--- src/rtl/hazard_control_unit_if.sv ---
`default_nettype none
// ============================================================================
// Module      : hazard_control_unit_if
// Description : Pipeline-to-hazard-unit bundle. Carries the ID/EX/MEM
//               register-field observations into the hazard unit and the
//               stall/bubble/flush controls plus status back out.
//               master : pipeline side (drives observations, reads controls)
//               slave  : hazard unit side (reads observations, drives controls)
// Revision    : 1.0 - initial release
// ============================================================================
interface hazard_control_unit_if #(
    parameter int CNT_WIDTH = 16
);
    // Observations from the pipeline registers
    logic [4:0]           IF_ID_rs;
    logic [4:0]           IF_ID_rt;
    logic                 IF_ID_uses_rt;
    logic                 IF_ID_is_branch;
    logic                 ID_branch_taken;
    logic                 ID_jump;
    logic                 ID_EX_mem_read;
    logic                 ID_EX_reg_write;
    logic [4:0]           ID_EX_write_register;
    logic                 ID_EX_muldiv;
    logic                 EX_ME_mem_read;
    logic [4:0]           EX_ME_write_register;

    // Controls and status from the hazard unit
    logic                 pc_write;
    logic                 IF_ID_write;
    logic                 IF_ID_flush;
    logic                 ID_EX_bubble;
    logic                 ID_EX_write;
    logic                 EX_ME_bubble;
    logic                 muldiv_busy;
    logic [CNT_WIDTH-1:0] stall_cycles;

    modport master (
        output IF_ID_rs, IF_ID_rt, IF_ID_uses_rt, IF_ID_is_branch,
               ID_branch_taken, ID_jump, ID_EX_mem_read, ID_EX_reg_write,
               ID_EX_write_register, ID_EX_muldiv, EX_ME_mem_read,
               EX_ME_write_register,
        input  pc_write, IF_ID_write, IF_ID_flush, ID_EX_bubble,
               ID_EX_write, EX_ME_bubble, muldiv_busy, stall_cycles
    );

    modport slave (
        input  IF_ID_rs, IF_ID_rt, IF_ID_uses_rt, IF_ID_is_branch,
               ID_branch_taken, ID_jump, ID_EX_mem_read, ID_EX_reg_write,
               ID_EX_write_register, ID_EX_muldiv, EX_ME_mem_read,
               EX_ME_write_register,
        output pc_write, IF_ID_write, IF_ID_flush, ID_EX_bubble,
               ID_EX_write, EX_ME_bubble, muldiv_busy, stall_cycles
    );
endinterface
`default_nettype wire

--- src/rtl/hazard_control_unit.sv ---
`default_nettype none
// ============================================================================
// Module      : hazard_control_unit
// Description : Detects hazards the EX forwarding network cannot cover in the
//               5-stage MIPS pipeline (load-use, branch operand dependencies
//               for branches resolved in ID, multi-cycle mult/div occupancy
//               of EX) and generates stall, bubble and flush controls.
//               Also keeps a saturating count of cycles with the PC frozen.
// Ports       : clk   - system clock, rising edge
//               reset - synchronous, active-high
//               bus   - hazard_control_unit_if.slave (observations in,
//                       pc_write/IF_ID_write/IF_ID_flush/ID_EX_bubble/
//                       ID_EX_write/EX_ME_bubble/muldiv_busy/stall_cycles out)
// Revision    : 1.0 - initial release
// ============================================================================
module hazard_control_unit #(
    parameter int MULDIV_LATENCY = 4,
    parameter int CNT_WIDTH      = 16
) (
    input  wire logic             clk,
    input  wire logic             reset,
    hazard_control_unit_if.slave  bus
);

    // Down-counter only needs to hold MULDIV_LATENCY-2; keep at least 1 bit.
    localparam int c_MD_CNT_W = (MULDIV_LATENCY > 3) ? $clog2(MULDIV_LATENCY - 1) : 1;
    localparam int c_MD_INIT  = (MULDIV_LATENCY >= 2) ? (MULDIV_LATENCY - 2) : 0;
    localparam logic [c_MD_CNT_W-1:0] c_MD_CNT_INIT = c_MD_CNT_W'(c_MD_INIT);
    // With single-cycle mult/div there is no occupancy to cover.
    localparam logic c_MD_EN = (MULDIV_LATENCY >= 2);

    typedef enum logic [0:0] {
        RUN     = 1'b0,
        MD_BUSY = 1'b1
    } md_state_t;

    md_state_t              r_state;
    md_state_t              w_state_nxt;
    logic [c_MD_CNT_W-1:0]  r_md_cnt;
    logic [c_MD_CNT_W-1:0]  w_md_cnt_nxt;
    logic                   w_md_stall;
    logic [CNT_WIDTH-1:0]   r_stall_cycles;

    logic w_ex_match;
    logic w_me_match;
    logic w_ld_hz;
    logic w_br_alu_hz;
    logic w_br_ld_hz;
    logic w_hz;

    logic w_pc_write;
    logic w_if_id_write;
    logic w_if_id_flush;
    logic w_id_ex_bubble;
    logic w_id_ex_write;
    logic w_ex_me_bubble;

    // ------------------------------------------------------------------
    // Source match: $zero never creates a dependency; rt only counts when
    // the ID instruction actually reads it.
    // ------------------------------------------------------------------
    assign w_ex_match = (bus.ID_EX_write_register != 5'd0) &&
                        ((bus.ID_EX_write_register == bus.IF_ID_rs) ||
                         (bus.IF_ID_uses_rt && (bus.ID_EX_write_register == bus.IF_ID_rt)));

    assign w_me_match = (bus.EX_ME_write_register != 5'd0) &&
                        ((bus.EX_ME_write_register == bus.IF_ID_rs) ||
                         (bus.IF_ID_uses_rt && (bus.EX_ME_write_register == bus.IF_ID_rt)));

    // A load feeding a branch trips ld_hz first, then br_ld_hz once it
    // reaches MEM, giving the two-cycle branch-after-load stall.
    assign w_ld_hz     = bus.ID_EX_mem_read && w_ex_match;
    assign w_br_alu_hz = bus.IF_ID_is_branch && bus.ID_EX_reg_write && w_ex_match;
    assign w_br_ld_hz  = bus.IF_ID_is_branch && bus.EX_ME_mem_read && w_me_match;
    assign w_hz        = w_ld_hz | w_br_alu_hz | w_br_ld_hz;

    // ------------------------------------------------------------------
    // Mult/div occupancy FSM: next state and md_stall
    // ------------------------------------------------------------------
    always_comb begin
        w_state_nxt  = r_state;
        w_md_cnt_nxt = r_md_cnt;
        w_md_stall   = 1'b0;
        case (r_state)
            RUN: begin
                if (c_MD_EN && bus.ID_EX_muldiv) begin
                    w_md_stall   = 1'b1;
                    w_state_nxt  = MD_BUSY;
                    w_md_cnt_nxt = c_MD_CNT_INIT;
                end
            end
            MD_BUSY: begin
                // cnt==0 is the final EX cycle: let the pipeline advance.
                if (r_md_cnt != '0) begin
                    w_md_stall   = 1'b1;
                    w_md_cnt_nxt = r_md_cnt - c_MD_CNT_W'(1);
                end else begin
                    w_state_nxt  = RUN;
                end
            end
            default: begin
                w_state_nxt  = RUN;
                w_md_cnt_nxt = '0;
            end
        endcase
    end

    // ------------------------------------------------------------------
    // Control outputs. Mult/div stall dominates the hazard stall; a branch
    // or jump is only acted on when nothing is stalling.
    // ------------------------------------------------------------------
    always_comb begin
        w_pc_write     = 1'b1;
        w_if_id_write  = 1'b1;
        w_if_id_flush  = 1'b0;
        w_id_ex_bubble = 1'b0;
        w_id_ex_write  = 1'b1;
        w_ex_me_bubble = 1'b0;
        if (!reset) begin
            if (w_md_stall) begin
                // Freeze IF/ID/EX, drain NOPs into MEM behind the mult/div.
                w_pc_write     = 1'b0;
                w_if_id_write  = 1'b0;
                w_id_ex_write  = 1'b0;
                w_ex_me_bubble = 1'b1;
            end else if (w_hz) begin
                // Hold IF/ID, inject a NOP into EX.
                w_pc_write     = 1'b0;
                w_if_id_write  = 1'b0;
                w_id_ex_bubble = 1'b1;
            end else begin
                w_if_id_flush  = (bus.IF_ID_is_branch && bus.ID_branch_taken) || bus.ID_jump;
            end
        end
    end

    // ------------------------------------------------------------------
    // State register and saturating stall-cycle counter
    // ------------------------------------------------------------------
    always_ff @(posedge clk) begin
        if (reset) begin
            r_state        <= RUN;
            r_md_cnt       <= '0;
            r_stall_cycles <= '0;
        end else begin
            r_state  <= w_state_nxt;
            r_md_cnt <= w_md_cnt_nxt;
            if (!w_pc_write && (r_stall_cycles != {CNT_WIDTH{1'b1}})) begin
                r_stall_cycles <= r_stall_cycles + CNT_WIDTH'(1);
            end
        end
    end

    assign bus.pc_write     = w_pc_write;
    assign bus.IF_ID_write  = w_if_id_write;
    assign bus.IF_ID_flush  = w_if_id_flush;
    assign bus.ID_EX_bubble = w_id_ex_bubble;
    assign bus.ID_EX_write  = w_id_ex_write;
    assign bus.EX_ME_bubble = w_ex_me_bubble;
    assign bus.muldiv_busy  = (r_state == MD_BUSY);
    assign bus.stall_cycles = r_stall_cycles;

endmodule
`default_nettype wire

--- src/flat_wrapper.sv ---
// flat-port wrapper written by rule: the top's interface ports become plain ports
module hazard_control_unit_flat 
#(
    parameter int MULDIV_LATENCY = 4,
    parameter int CNT_WIDTH      = 16
)
  (clk, reset, bus_IF_ID_rs, bus_IF_ID_rt, bus_IF_ID_uses_rt, bus_IF_ID_is_branch, bus_ID_branch_taken, bus_ID_jump, bus_ID_EX_mem_read, bus_ID_EX_reg_write, bus_ID_EX_write_register, bus_ID_EX_muldiv, bus_EX_ME_mem_read, bus_EX_ME_write_register, bus_pc_write, bus_IF_ID_write, bus_IF_ID_flush, bus_ID_EX_bubble, bus_ID_EX_write, bus_EX_ME_bubble, bus_muldiv_busy, bus_stall_cycles);
  hazard_control_unit_if #(.CNT_WIDTH(CNT_WIDTH)) bus_i ();
  input  wire logic clk;
  input  wire logic reset;
  input wire logic [$bits(bus_i.IF_ID_rs)-1:0] bus_IF_ID_rs;
  input wire logic [$bits(bus_i.IF_ID_rt)-1:0] bus_IF_ID_rt;
  input wire logic [$bits(bus_i.IF_ID_uses_rt)-1:0] bus_IF_ID_uses_rt;
  input wire logic [$bits(bus_i.IF_ID_is_branch)-1:0] bus_IF_ID_is_branch;
  input wire logic [$bits(bus_i.ID_branch_taken)-1:0] bus_ID_branch_taken;
  input wire logic [$bits(bus_i.ID_jump)-1:0] bus_ID_jump;
  input wire logic [$bits(bus_i.ID_EX_mem_read)-1:0] bus_ID_EX_mem_read;
  input wire logic [$bits(bus_i.ID_EX_reg_write)-1:0] bus_ID_EX_reg_write;
  input wire logic [$bits(bus_i.ID_EX_write_register)-1:0] bus_ID_EX_write_register;
  input wire logic [$bits(bus_i.ID_EX_muldiv)-1:0] bus_ID_EX_muldiv;
  input wire logic [$bits(bus_i.EX_ME_mem_read)-1:0] bus_EX_ME_mem_read;
  input wire logic [$bits(bus_i.EX_ME_write_register)-1:0] bus_EX_ME_write_register;
  output wire logic [$bits(bus_i.pc_write)-1:0] bus_pc_write;
  output wire logic [$bits(bus_i.IF_ID_write)-1:0] bus_IF_ID_write;
  output wire logic [$bits(bus_i.IF_ID_flush)-1:0] bus_IF_ID_flush;
  output wire logic [$bits(bus_i.ID_EX_bubble)-1:0] bus_ID_EX_bubble;
  output wire logic [$bits(bus_i.ID_EX_write)-1:0] bus_ID_EX_write;
  output wire logic [$bits(bus_i.EX_ME_bubble)-1:0] bus_EX_ME_bubble;
  output wire logic [$bits(bus_i.muldiv_busy)-1:0] bus_muldiv_busy;
  output wire logic [$bits(bus_i.stall_cycles)-1:0] bus_stall_cycles;
  assign bus_i.IF_ID_rs = bus_IF_ID_rs;
  assign bus_i.IF_ID_rt = bus_IF_ID_rt;
  assign bus_i.IF_ID_uses_rt = bus_IF_ID_uses_rt;
  assign bus_i.IF_ID_is_branch = bus_IF_ID_is_branch;
  assign bus_i.ID_branch_taken = bus_ID_branch_taken;
  assign bus_i.ID_jump = bus_ID_jump;
  assign bus_i.ID_EX_mem_read = bus_ID_EX_mem_read;
  assign bus_i.ID_EX_reg_write = bus_ID_EX_reg_write;
  assign bus_i.ID_EX_write_register = bus_ID_EX_write_register;
  assign bus_i.ID_EX_muldiv = bus_ID_EX_muldiv;
  assign bus_i.EX_ME_mem_read = bus_EX_ME_mem_read;
  assign bus_i.EX_ME_write_register = bus_EX_ME_write_register;
  assign bus_pc_write = bus_i.pc_write;
  assign bus_IF_ID_write = bus_i.IF_ID_write;
  assign bus_IF_ID_flush = bus_i.IF_ID_flush;
  assign bus_ID_EX_bubble = bus_i.ID_EX_bubble;
  assign bus_ID_EX_write = bus_i.ID_EX_write;
  assign bus_EX_ME_bubble = bus_i.EX_ME_bubble;
  assign bus_muldiv_busy = bus_i.muldiv_busy;
  assign bus_stall_cycles = bus_i.stall_cycles;
  hazard_control_unit #(.MULDIV_LATENCY(MULDIV_LATENCY), .CNT_WIDTH(CNT_WIDTH)) u_core (.clk(clk), .reset(reset), .bus(bus_i));
endmodule
--- config.mk ---
export PLATFORM = asap7
export DESIGN_NAME = hazard_control_unit_flat
export DESIGN_NICKNAME = d
export VERILOG_FILES = /design/src/rtl/hazard_control_unit_if.sv /design/src/rtl/hazard_control_unit.sv /design/src/flat_wrapper.sv
export SDC_FILE = /design/constraint.sdc
export NUM_CORES = 1
export LEC_CHECK = 0
export ABC_AREA = 1
export CORE_ASPECT_RATIO = 0.6
export CORE_UTILIZATION = 60
export CORNER = TC
export DETAILED_ROUTE_END_ITERATION = 10
export DONT_BUFFER_PORTS = 1
export PLACE_DENSITY = 0.78
export SYNTH_ARGS = -nofsm -noshare
export SYNTH_HDL_FRONTEND = slang
export SYNTH_SLANG_ARGS = --single-unit
--- constraint.sdc ---
# times in ps, capacitances in fF
create_clock -name clk -period 370 [get_ports clk]
set_input_delay 37 -clock clk [delete_from_list [all_inputs] [get_ports clk]]
set_output_delay 37 -clock clk [all_outputs]
set_load 10 [all_outputs]
# == After elaboration in Yosys (flattened, before gate mapping) ==
# Cells that the tools add are included.
# op_classes
addsub,2
eq_ne,7
mux,19
n_bitwise,3
n_reduce_logical,19
# ops
cell,count
$eq A5 B5 Y1,4
$add A16 B1 Y16 const B,1
$ne A16 B16 Y1 const B,1
$mux W1,15
$logic_and A1 B1 Y1,11
$reduce_bool A5 Y1,2
$mux W2,2
$ne A2 B2 Y1 const B,2
$pmux W2 S2,1
$logic_or A1 B1 Y1,3
$or A1 B1 Y1,2
$pmux W1 S2,1
$reduce_and A2 Y1,1
$reduce_bool A2 Y1,1
$sub A2 B1 Y2 const B,1
$logic_not A1 Y1,1
$not A1 Y1,1
# word_totals
register_bits,19
input_bits,30

# == Depth between registers and ports, before layout ==
# Gate-level depths: netlist of the first run.
# logic_depth
word_depth,12
ltp_mapped,12
depth_no_buf,11

# == Worst setup path after synthesis of the first run ==
# No wires, ideal clock.
# synth_timing
path_type,reg-to-output
start,"reg u_core.r_state, in the netlist u_core.bus.muldiv_busy"
end,out bus_pc_write
t_arrival_ps,329.8
t_required_ps,333.0
setup_slack_ps,3.2
stages_incl_launch_ff,7
path_buffers,2
path_cell_list,DFFHQNx1 NAND2x1 AND2x2 NOR2x1 AOI21x1 BUFx3 BUFx2
# synth_via
elab_chain_cells,4
# synth_lines
item,line_no,text
from (decl),hazard_control_unit.sv:37,md_state_t r_state;
from (signal assigned),hazard_control_unit.sv:146,r_state <= w_state_nxt;
$not A1 Y1,--,
$pmux W1 S2 *,hazard_control_unit.sv:84,case (r_state)
$mux W1 * (2 in a row),--,
to (decl),flat_wrapper.sv:23,output wire logic [$bits(bus_i.pc_write)-1:0] bus_pc_write;
# Mark *: on every way between the ends. The rest lies on a longest branch, timed or not.

# == Worst setup path after layout of the first run ==
# layout_timing
start,"reg u_core.r_stall_cycles[0], in the netlist u_core.bus.stall_cycles[0]"
end,"reg u_core.r_stall_cycles[6], in the netlist u_core.bus.stall_cycles[6]"
# layout_via
elab_chain_cells,2
elab_cells_between_ends,3
classes_between,add/sub: 1; eq/ne: 1; reduce/logical: 1
# layout_lines
item,line_no,text
from (decl),hazard_control_unit.sv:42,logic [CNT_WIDTH-1:0] r_stall_cycles;
from (signal assigned),hazard_control_unit.sv:149,r_stall_cycles <= r_stall_cycles + CNT_WIDTH'(1);
branches (longest 2 deep; another with $add A16 B1 Y16),--,
# Parallel ways; which one is timed is not known.
# A chain may end at the register's enable or synchronous reset.

==> out/metrics.yaml, run 1 <==
min_path:
  hold_class: "input pin to register"
  hp-start: "bus_ID_EX_muldiv"
  holdPathStages: 3
  min_to: "u_core.r_md_cnt[1]"
clock_network:
  clkTransAtPathRegs_ps: 33
  cts_buffers: 3
  cts_resized: 0
  cts.sinks: 19
  clockBufferDepth: 2
  cts-root-buf: "BUFx2"
  cts_tree: "built"
  clk_latency_ps: 46
  htreeDepth: 1
placed_design:
  dp_hpwl_um: 411
  portBuffers: 0
  pre_cts_ws_ps: 29.7
  place_inst: 248
  gp_congestion: 0.556
  dpl_cell_area_um2: 26.5
die:
  coreArea_um2: 40.4
  fp.dieH_um: 7.01
  io-pin-count: 53
  die-area_um2: 72.6
  start_util_pct: 62.2
  chipWidth_um: 10.4
  rows: 18
worst_setup_path:
  max_stage_delay_ps: 77
  r2r-start: "u_core.bus.stall_cycles[0]"
  cp.depth: 8
  r2r_slack_ps: 25
  reg2reg_depth: 8
  cp-start-kind: "register"
  cp_top_family: "simple AND/OR/NAND/NOR gates"
  cp_max_fo: 16
  path_buf_inv: 0
  endpoint_kind: "register"
  r2r_end: "u_core.bus.stall_cycles[6]"
  slowest_stage: "DFFHQNx1"
  worstPathCellList: "NOR3x1 > NAND3x2 > NOR3x2 > NAND3x2 > NOR3x2 > NOR2x2 > NAND2x1 > AOI21x1"
  worstPathArrival_ps: 380
  crit_required_ps: 405
  setup.worst_path.class: "register to register"
drt:
  vias: 1723
  via_per_inst: 6.81
  drt-total-wl_um: 483
  drcViolationCount: 0
  ant_nets: 0
  wl_per_cell_um: 1.91
  drt_pre_antenna_iters: 2
  drt_iter0_drc: 10
finish:
  multi_input_area_um2: 17.1
  synthToLayoutAreaGrowth_pct: 6.97
  final_core_util_pct: 66.5
  drive_gt1_share_pct: 27.6
  fin_area_um2: 26.9
  n_antenna_cell: 0
  finalNetCount: 248
  regArea_um2: 5.54
  layout.cells.non_filler: 253
  fillers: 219
yosys:
  ys_types: 29
  synthAdderAreaFrac_pct: 0
  synth_area_leaders: "DFFHQNx1, XOR2x2, NAND2x1, OAI21x1, AOI21x1"
  synth.top_cell.area_share_pct: 22.1
  syn_avg_cell_area_um2: 0.120
  synth_seq_cells: 19
  synth_comb_area_leader: "simple AND/OR/NAND/NOR gates"
  netlist_area_um2: 25.1
  synth_warnings: 1
  ys.flop_type: "DFFHQNx1"
  async_flop_share_pct: 0
  yosysSeqAreaShare_pct: 22.1
  synthXorXnorAreaFrac_pct: 12.8
  yosys.area_share.simple_pct: 32.1
  synth_fp_nets: 239
  synth_compound_area_share_pct: 23.2
  netlist_instances: 209
  synth_area_leader_cell: "DFFHQNx1"
sta:
  relSlewSlack_pct: 58.6
  fmax_mhz: 2900
  setup_viol: 0
  tightest_slew_ps: 133
  setup_tns_ps: 0
  period_needed_ps: 345
  rsz0062_at_grt: "false"
  setup_slack_ps: 25.0
  fin_crit_sh_pct: 93.2
  slew_violations: 0
  finalClockSkew_ps: 3.61
  hold_violations: 0
power_and_ir_drop:
  p_sw_uw: 45.5
  p_int_uw: 87.1
  power_leakage_uw: 0.0222
  clock_power_share_pct: 22.6
  p_per_area_nw_per_um2: 4930
  ir_drop_uv: 1900
  sequentialPowerShare_pct: 47.8
  switching_share_pct: 34.3
  combPwrFrac_pct: 29.6
global_routing:
  overflow: 0
  grt_max_degree: 17
  grt_pass1_vias: 1730
  track_usage_pct: 8.41
  grt_pass1_wl_um: 798
run_status:
  status: "complete, no violations"
run:
  drv_cap: 0
routing by layer:
metal	wire length, um	GRT usage (%)	up-vias
M7	0	0	-
M6	0	0	0
M5	34	2.32	0
M4	54	3.89	41
M3	195	14.8	124
M2	198	20.2	889
M1	-	-	669
flip-flops by register name, summed over array words and instances (netlist names):
signal / cells
u_core.bus.muldiv_busy: 1
u_core.bus.stall_cycles: 16
u_core.r_md_cnt: 2
what timing repair did:
item	4_1_cts	5_1_grt
setup buffers	0	0
endpoints found under the hold margin	13	0
hold buffers	1	0
power groups by stage:
stage          registers [uW]  clock network [uW]  logic (uW)
2_1_floorplan            65.9                   0        36.7
3_3_place_gp             66.0                   0        37.7
3_5_place_dp             66.1                   0        38.1
4_1_cts                  63.3                30.5        39.5
5_1_grt                  63.4                32.1        40.7
6_report                 63.3                30.0        39.3
synthesized netlist by cell type (3+ instances only):
cell type and number:
BUFx2 5, DFFHQNx1 19, NOR2x1 18, AOI21x1 18, XOR2x2 18, OA21x2 4
AND3x1 6, NAND2x2 4, INVx2 5, OAI21x1 19, AND2x2 5, NAND2x1 27
AOI22x1 5, NOR3x1 3, INVx1 34
worst min-delay path, cell delays in order:
cell	delay (ps)
NAND2x1	11
AO21x1	20
NOR2x1	8
worst max path at each step:
| stage | startpoint | to | slack [ps] |
|---|---|---|---|
| 6_report | u_core.bus.stall_cycles[0] | u_core.bus.stall_cycles[6] | 25 |
| 5_1_grt | u_core.bus.stall_cycles[0] | u_core.bus.stall_cycles[6] | 14 |
| 4_1_cts | u_core.bus.stall_cycles[0] | u_core.bus.stall_cycles[6] | 30 |
| 3_5_place_dp | u_core.bus.stall_cycles[0] | u_core.bus.stall_cycles[6] | 30 |
| 3_3_place_gp | u_core.bus.stall_cycles[0] | u_core.bus.stall_cycles[6] | 42 |
| 2_1_floorplan | u_core.bus.muldiv_busy | bus_pc_write | 3 |
metrics by stage:
step / hold slack, ps / total power, uW
floorplan: 56.0 / 103
global placement: 33.8 / 104
detailed placement: 33.7 / 104
CTS: 10.9 / 133
global route: 12.3 / 136
finish: 11.6 / 133
final cells by class:
class	count	area share [%]
multi-input cells	144	63.6
flip-flops and latches	19	20.6
inverters	39	6.62
repair buffers	11	4.18
well taps	36	3.91
clock buffers	4	1.09
cells by family (layout without fill, tap and decap cells):
| kind of cell | Yosys count | after routing |
|---|---|---|
| AND/OR/NAND/NOR | 75 | 75 |
| AO/OA/AOI/OAI | 49 | 49 |
| buffers and inverters | 46 | 54 |
| XOR/XNOR | 20 | 20 |
| flip-flops | 19 | 19 |
placed cells by master (no fill, tap or decap), types with 2 or more instances in the layout:
cell	instances
AOI22x1	5
NOR2x1	18
BUFx2	5
AOI21x1	18
XNOR2x2	2
BUFx3	9
AND3x1	6
DFFHQNx1	19
INVx1	34
NOR3x2	2
INVx2	5
NAND2x1	27
NAND3x1	2
OAI21x1	19
NOR3x1	3
NAND2x2	4
XOR2x2	18
NAND3x2	2
AND2x2	5
OA21x2	4
OR2x2	2
No activity file was read; power rests on OpenSTA's default activity.
==> run 2: changes to the inputs <==
Settings changed: MAX_ROUTING_LAYER set to M5.
Clock period 370 ps to 420 ps, I/O delays scaled along.
==> run 2 against run 1 <==
Compared with the run above:
- final cell count is 1.6% lower
- first-iteration DRC count grew to 4.8 times the previous value
- sequential cell count stayed put
- die area stayed put
- clock skew is 0.20 ps lower
- register-to-register slack better by 53 ps
- clock power is 10% lower
- total power is 12% lower
- cell area is 1.3% lower
- count of clock-buffer cells in the layout stayed put
- critical endpoint is now u_core.bus.stall_cycles[8]
- largest cell class unchanged
- sequential power is 12% lower
==> out/metrics.yaml, run 2 (synthesized netlist as in run 1, its figures left out) <==
worst_setup_path:
  cp_max_fo: 16
  cp_top_family: "simple AND/OR/NAND/NOR gates"
  endpoint_kind: "register"
  crit_required_ps: 456
  worstPathArrival_ps: 378
  slowest_stage: "DFFHQNx1"
  r2r_slack_ps: 78
  path_buf_inv: 0
  worstPathCellList: "NOR3x1 > NAND3x2 > NOR3x2 > NAND3x2 > NOR3x2 > NOR2x2 > NAND2x1 > AOI21x1"
  setup.worst_path.class: "register to register"
  cp-start-kind: "register"
  max_stage_delay_ps: 78
placed_design:
  place_inst: 244
  dp_hpwl_um: 398
  gp_congestion: 0.595
  portBuffers: 0
  dpl_cell_area_um2: 26.2
finish:
  layout_commonest_cell: "INVx1"
  fin_area_um2: 26.5
  final_core_util_pct: 65.6
  layout.cells.non_filler: 249
  layout_common_cells: "INVx1, NAND2x1, OAI21x1, DFFHQNx1"
  n_antenna_cell: 0
  drive_gt1_share_pct: 26.3
  synthToLayoutAreaGrowth_pct: 5.57
  largest_reg_flops: 16
  finalNetCount: 244
sta:
  fmax_mhz: 2920
  relSlewSlack_pct: 58.7
  hold_violations: 0
  slew_violations: 0
  rsz0062_at_grt: "false"
  fin_crit_sh_pct: 81.5
  setup_viol: 0
  setup_tns_ps: 0
  tightest_slew_ps: 132
  period_needed_ps: 342
  finalClockSkew_ps: 3.41
drt:
  ant_nets: 0
  drcViolationCount: 0
  drt-total-wl_um: 469
  drt_pre_antenna_iters: 3
  drt_iter0_drc: 48
  vias: 1662
  wl_per_cell_um: 1.88
  via_per_inst: 6.67
die:
  chipWidth_um: 10.4
  die-area_um2: 72.6
  rows: 18
  coreArea_um2: 40.4
  io-pin-count: 53
  fp.dieH_um: 7.01
  start_util_pct: 62.2
clock_network:
  clk_latency_ps: 47
  clkTransAtPathRegs_ps: 35
  clockBufferDepth: 2
  cts_buffers: 3
  cts_tree: "built"
  cts-root-buf: "BUFx2"
  cts.sinks: 19
  postCtsSetupBuffers: 0
  cts-hold-fix-buffers: 1
  htreeDepth: 1
  cts_resized: 0
power_and_ir_drop:
  ir_drop_uv: 1330
  power_leakage_uw: 0.0215
  p_per_area_nw_per_um2: 4410
  total_power_uw: 117
global_routing:
  grt_max_degree: 17
  overflow: 0
  grt_pass1_wl_um: 778
  track_usage_pct: 10.8
  grt_pass1_vias: 1651
min_path:
  hold_class: "input pin to register"
run_status:
  status: "complete, no violations"
run:
  drv_cap: 0
[run 2: report_power, final]
group	leakage, uW	internal (uW)	switching, uW	total [uW]
Sequential	0.00418	54.5	1.35	55.8
Clock	0.000273	9.74	17.2	26.9
Combinational	0.0170	12.2	22.1	34.3
Total	0.0215	76.4	40.6	117
[run 2: layout make-up]
cell class,instances,area (um2)
Clock buffer,4,0.292
Inverter,39,1.78
Sequential cell,19,5.54
Multi-Input combinational cell,144,17.1
Timing Repair Buffer,7,0.773
Tap cell,36,1.05
Fill cell,235,13.9
[run 2: layer usage]
| metal | vias up | global-route usage, % | wire [um] |
|---|---|---|---|
| M1 | 660 | - | - |
| M2 | 829 | 19.8 | 187 |
| M3 | 128 | 14.4 | 184 |
| M4 | 45 | 3.68 | 57 |
| M5 | 0 | 2.86 | 39 |
| M6 | 0 | - | 0 |
| M7 | - | - | 0 |
[run 2: metrics by stage]
stage / hold slack (ps) / setup slack, ps
after floorplan: 56.0 / 48.2
after global routing: 14.5 / 60.8
after global placement: 38.5 / 89.9
after CTS: 14.2 / 79.8
after detailed placement: 39.1 / 82.5
final: 16.0 / 77.7
[run 2: final timing paths]
kind                              start                          to  cells after the start
max reg2reg  u_core.bus.stall_cycles[0]  u_core.bus.stall_cycles[8]                      8
max          u_core.bus.stall_cycles[0]  u_core.bus.stall_cycles[8]                      8
min                    bus_ID_EX_muldiv          u_core.r_md_cnt[1]                      3
min reg2reg  u_core.bus.stall_cycles[4]  u_core.bus.stall_cycles[4]                      1
[run 2: tightest hold or removal path, cell delays in order]
cell	delay, ps
NAND2x1	10
AO21x1	19
NOR2x1	9
==> run 3: changes to the inputs <==
Clock period 420 ps to 355 ps, I/O delays scaled along.
==> run 3 against run 2 <==
Compared with the run above:
- register-to-register slack got worse by 59 ps
- clock skew increased by 0.82 ps
- combinational power increased by 22%
- hold slack got worse by 4.9 ps
- sequential share of layout area decreased by 0.32 points
- sequential power increased by 18%
- via count increased by 3.2%
- highest routed layer unchanged
- global-route usage increased by 0.26 points
==> out/metrics.yaml, run 3 (synthesized netlist as in run 1, its figures left out) <==
drt:
  ant_nets: 0
  drt-total-wl_um: 490
  drt_pre_antenna_iters: 2
  drt_iter0_drc: 16
  drcViolationCount: 0
  via_per_inst: 6.78
  vias: 1716
  wl_per_cell_um: 1.94
clock_network:
  cts_buffers: 3
  postCtsSetupBuffers: 0
  htreeDepth: 1
  cts.sinks: 19
  cts_resized: 0
  clockBufferDepth: 2
  clk_latency_ps: 46
  clkTransAtPathRegs_ps: 34
  cts-root-buf: "BUFx2"
  cts_tree: "built"
sta:
  fin_crit_sh_pct: 94.6
  setup_viol: 0
  setup_tns_ps: 0
  slew_violations: 0
  relSlewSlack_pct: 59.4
  period_needed_ps: 336
  hold_violations: 0
  rsz0062_at_grt: "false"
  fmax_mhz: 2980
  finalClockSkew_ps: 4.23
  tightest_slew_ps: 130
die:
  coreArea_um2: 40.4
  io-pin-count: 53
  start_util_pct: 62.2
  die-area_um2: 72.6
  fp.dieH_um: 7.01
  rows: 18
  chipWidth_um: 10.4
worst_setup_path:
  r2r-start: "u_core.bus.stall_cycles[1]"
  crit_required_ps: 387
  r2r_slack_ps: 19
  endpoint_kind: "register"
  reg2reg_depth: 8
  worstPathCellList: "NOR3x1 > NAND3x2 > NOR3x2 > NAND3x2 > NOR3x2 > NOR2x2 > NAND2x1 > AOI21x1"
  max_stage_delay_ps: 73
  r2r_end: "u_core.bus.stall_cycles[12]"
  setup.worst_path.class: "register to register"
  cp_max_fo: 16
  cp-start-kind: "register"
  worstPathArrival_ps: 368
  slowest_stage: "DFFHQNx1"
global_routing:
  track_usage_pct: 11.1
  overflow: 0
  grt_pass1_vias: 1706
  grt_max_degree: 17
  grt_pass1_wl_um: 806
finish:
  fillers: 200
  finalNetCount: 248
  largest_reg_flops: 16
  layout_common_cells: "INVx1, NAND2x1, OAI21x1, DFFHQNx1"
  n_antenna_cell: 0
  layout_commonest_cell: "INVx1"
  layout.cells.non_filler: 253
  drive_gt1_share_pct: 28.1
  synthToLayoutAreaGrowth_pct: 7.20
  final_core_util_pct: 66.6
power_and_ir_drop:
  p_sw_uw: 47.9
  clock_power_share_pct: 22.6
  ir_drop_uv: 1760
  p_per_area_nw_per_um2: 5150
  switching_share_pct: 34.5
  total_power_uw: 139
  p_int_uw: 90.9
  sequentialPowerShare_pct: 47.3
  combPwrFrac_pct: 30.1
  power_leakage_uw: 0.0223
min_path:
  holdPathStages: 3
  min_to: "u_core.r_md_cnt[1]"
  hp-start: "bus_ID_EX_muldiv"
  hold_class: "input pin to register"
run:
  drv_cap: 0
run_status:
  status: "complete, no violations"
placed_design:
  gp_congestion: 0.593
  dp_hpwl_um: 419
  place_inst: 248
  portBuffers: 0
run 3: routing by layer:
layer  routed length (um)  up-vias  GRT usage [%]  part of all wire, %
M7                      0        -              -                    0
M1                      -      668              -                    -
M5                     39        0           2.68                  8.0
M6                      0        0              -                    0
M4                     50       43           3.68                   10
M3                    198      118           14.9                   40
M2                    203      887           20.4                   41
run 3: critical path: cells and delay by family (launching register included):
kind | cells | cell delay (ps)
AO/OA/AOI/OAI | 1 | 17
flip-flops | 1 | 73
AND/OR/NAND/NOR | 7 | 228
run 3: power groups by stage:
stage          clock network (uW)  registers, uW  logic (uW)
2_1_floorplan                   0           68.7        38.6
3_3_place_gp                    0           68.5        39.7
3_5_place_dp                    0           68.5        40.4
4_1_cts                      31.8           65.7        41.8
5_1_grt                      33.7           65.7        43.2
6_report                     31.3           65.7        41.8
run 3: how the worst max path moves through the flow:
stage | start | to | slack (ps) | cells past startpoint
after detailed placement | u_core.bus.stall_cycles[1] | u_core.bus.stall_cycles[0] | 21 | 8
final | u_core.bus.stall_cycles[1] | u_core.bus.stall_cycles[12] | 19 | 8
after floorplan | u_core.bus.stall_cycles[4] | u_core.bus.stall_cycles[0] | 16 | 9
after global routing | u_core.bus.stall_cycles[1] | u_core.bus.stall_cycles[11] | 4 | 8
after CTS | u_core.bus.stall_cycles[1] | u_core.bus.stall_cycles[12] | 20 | 8
after global placement | u_core.bus.stall_cycles[1] | u_core.bus.stall_cycles[12] | 31 | 8
run 3: layout make-up:
cell class	instances	area, um2	area share [%]
Clock buffer	4	0.292	1.08
Inverter	39	1.78	6.61
Multi-Input combinational cell	144	17.1	63.7
Sequential cell	19	5.54	20.6
Tap cell	36	1.05	3.90
Timing Repair Buffer	11	1.12	4.17
run 3: stage by stage:
step	area, um2	setup WS, ps	hold slack (ps)
2_1_floorplan	25.2	16.3	56.0
3_3_place_gp	26.6	31.4	32.1
3_5_place_dp	26.6	21.2	33.2
4_1_cts	26.9	19.7	10.6
5_1_grt	26.9	3.84	10.6
6_report	26.9	19.1	11.1
run 3: repair_timing:
item	in CTS	in global routing
hold buffers	1	0
hold endpoints to repair	13	0
endpoints found under the setup margin	0	0
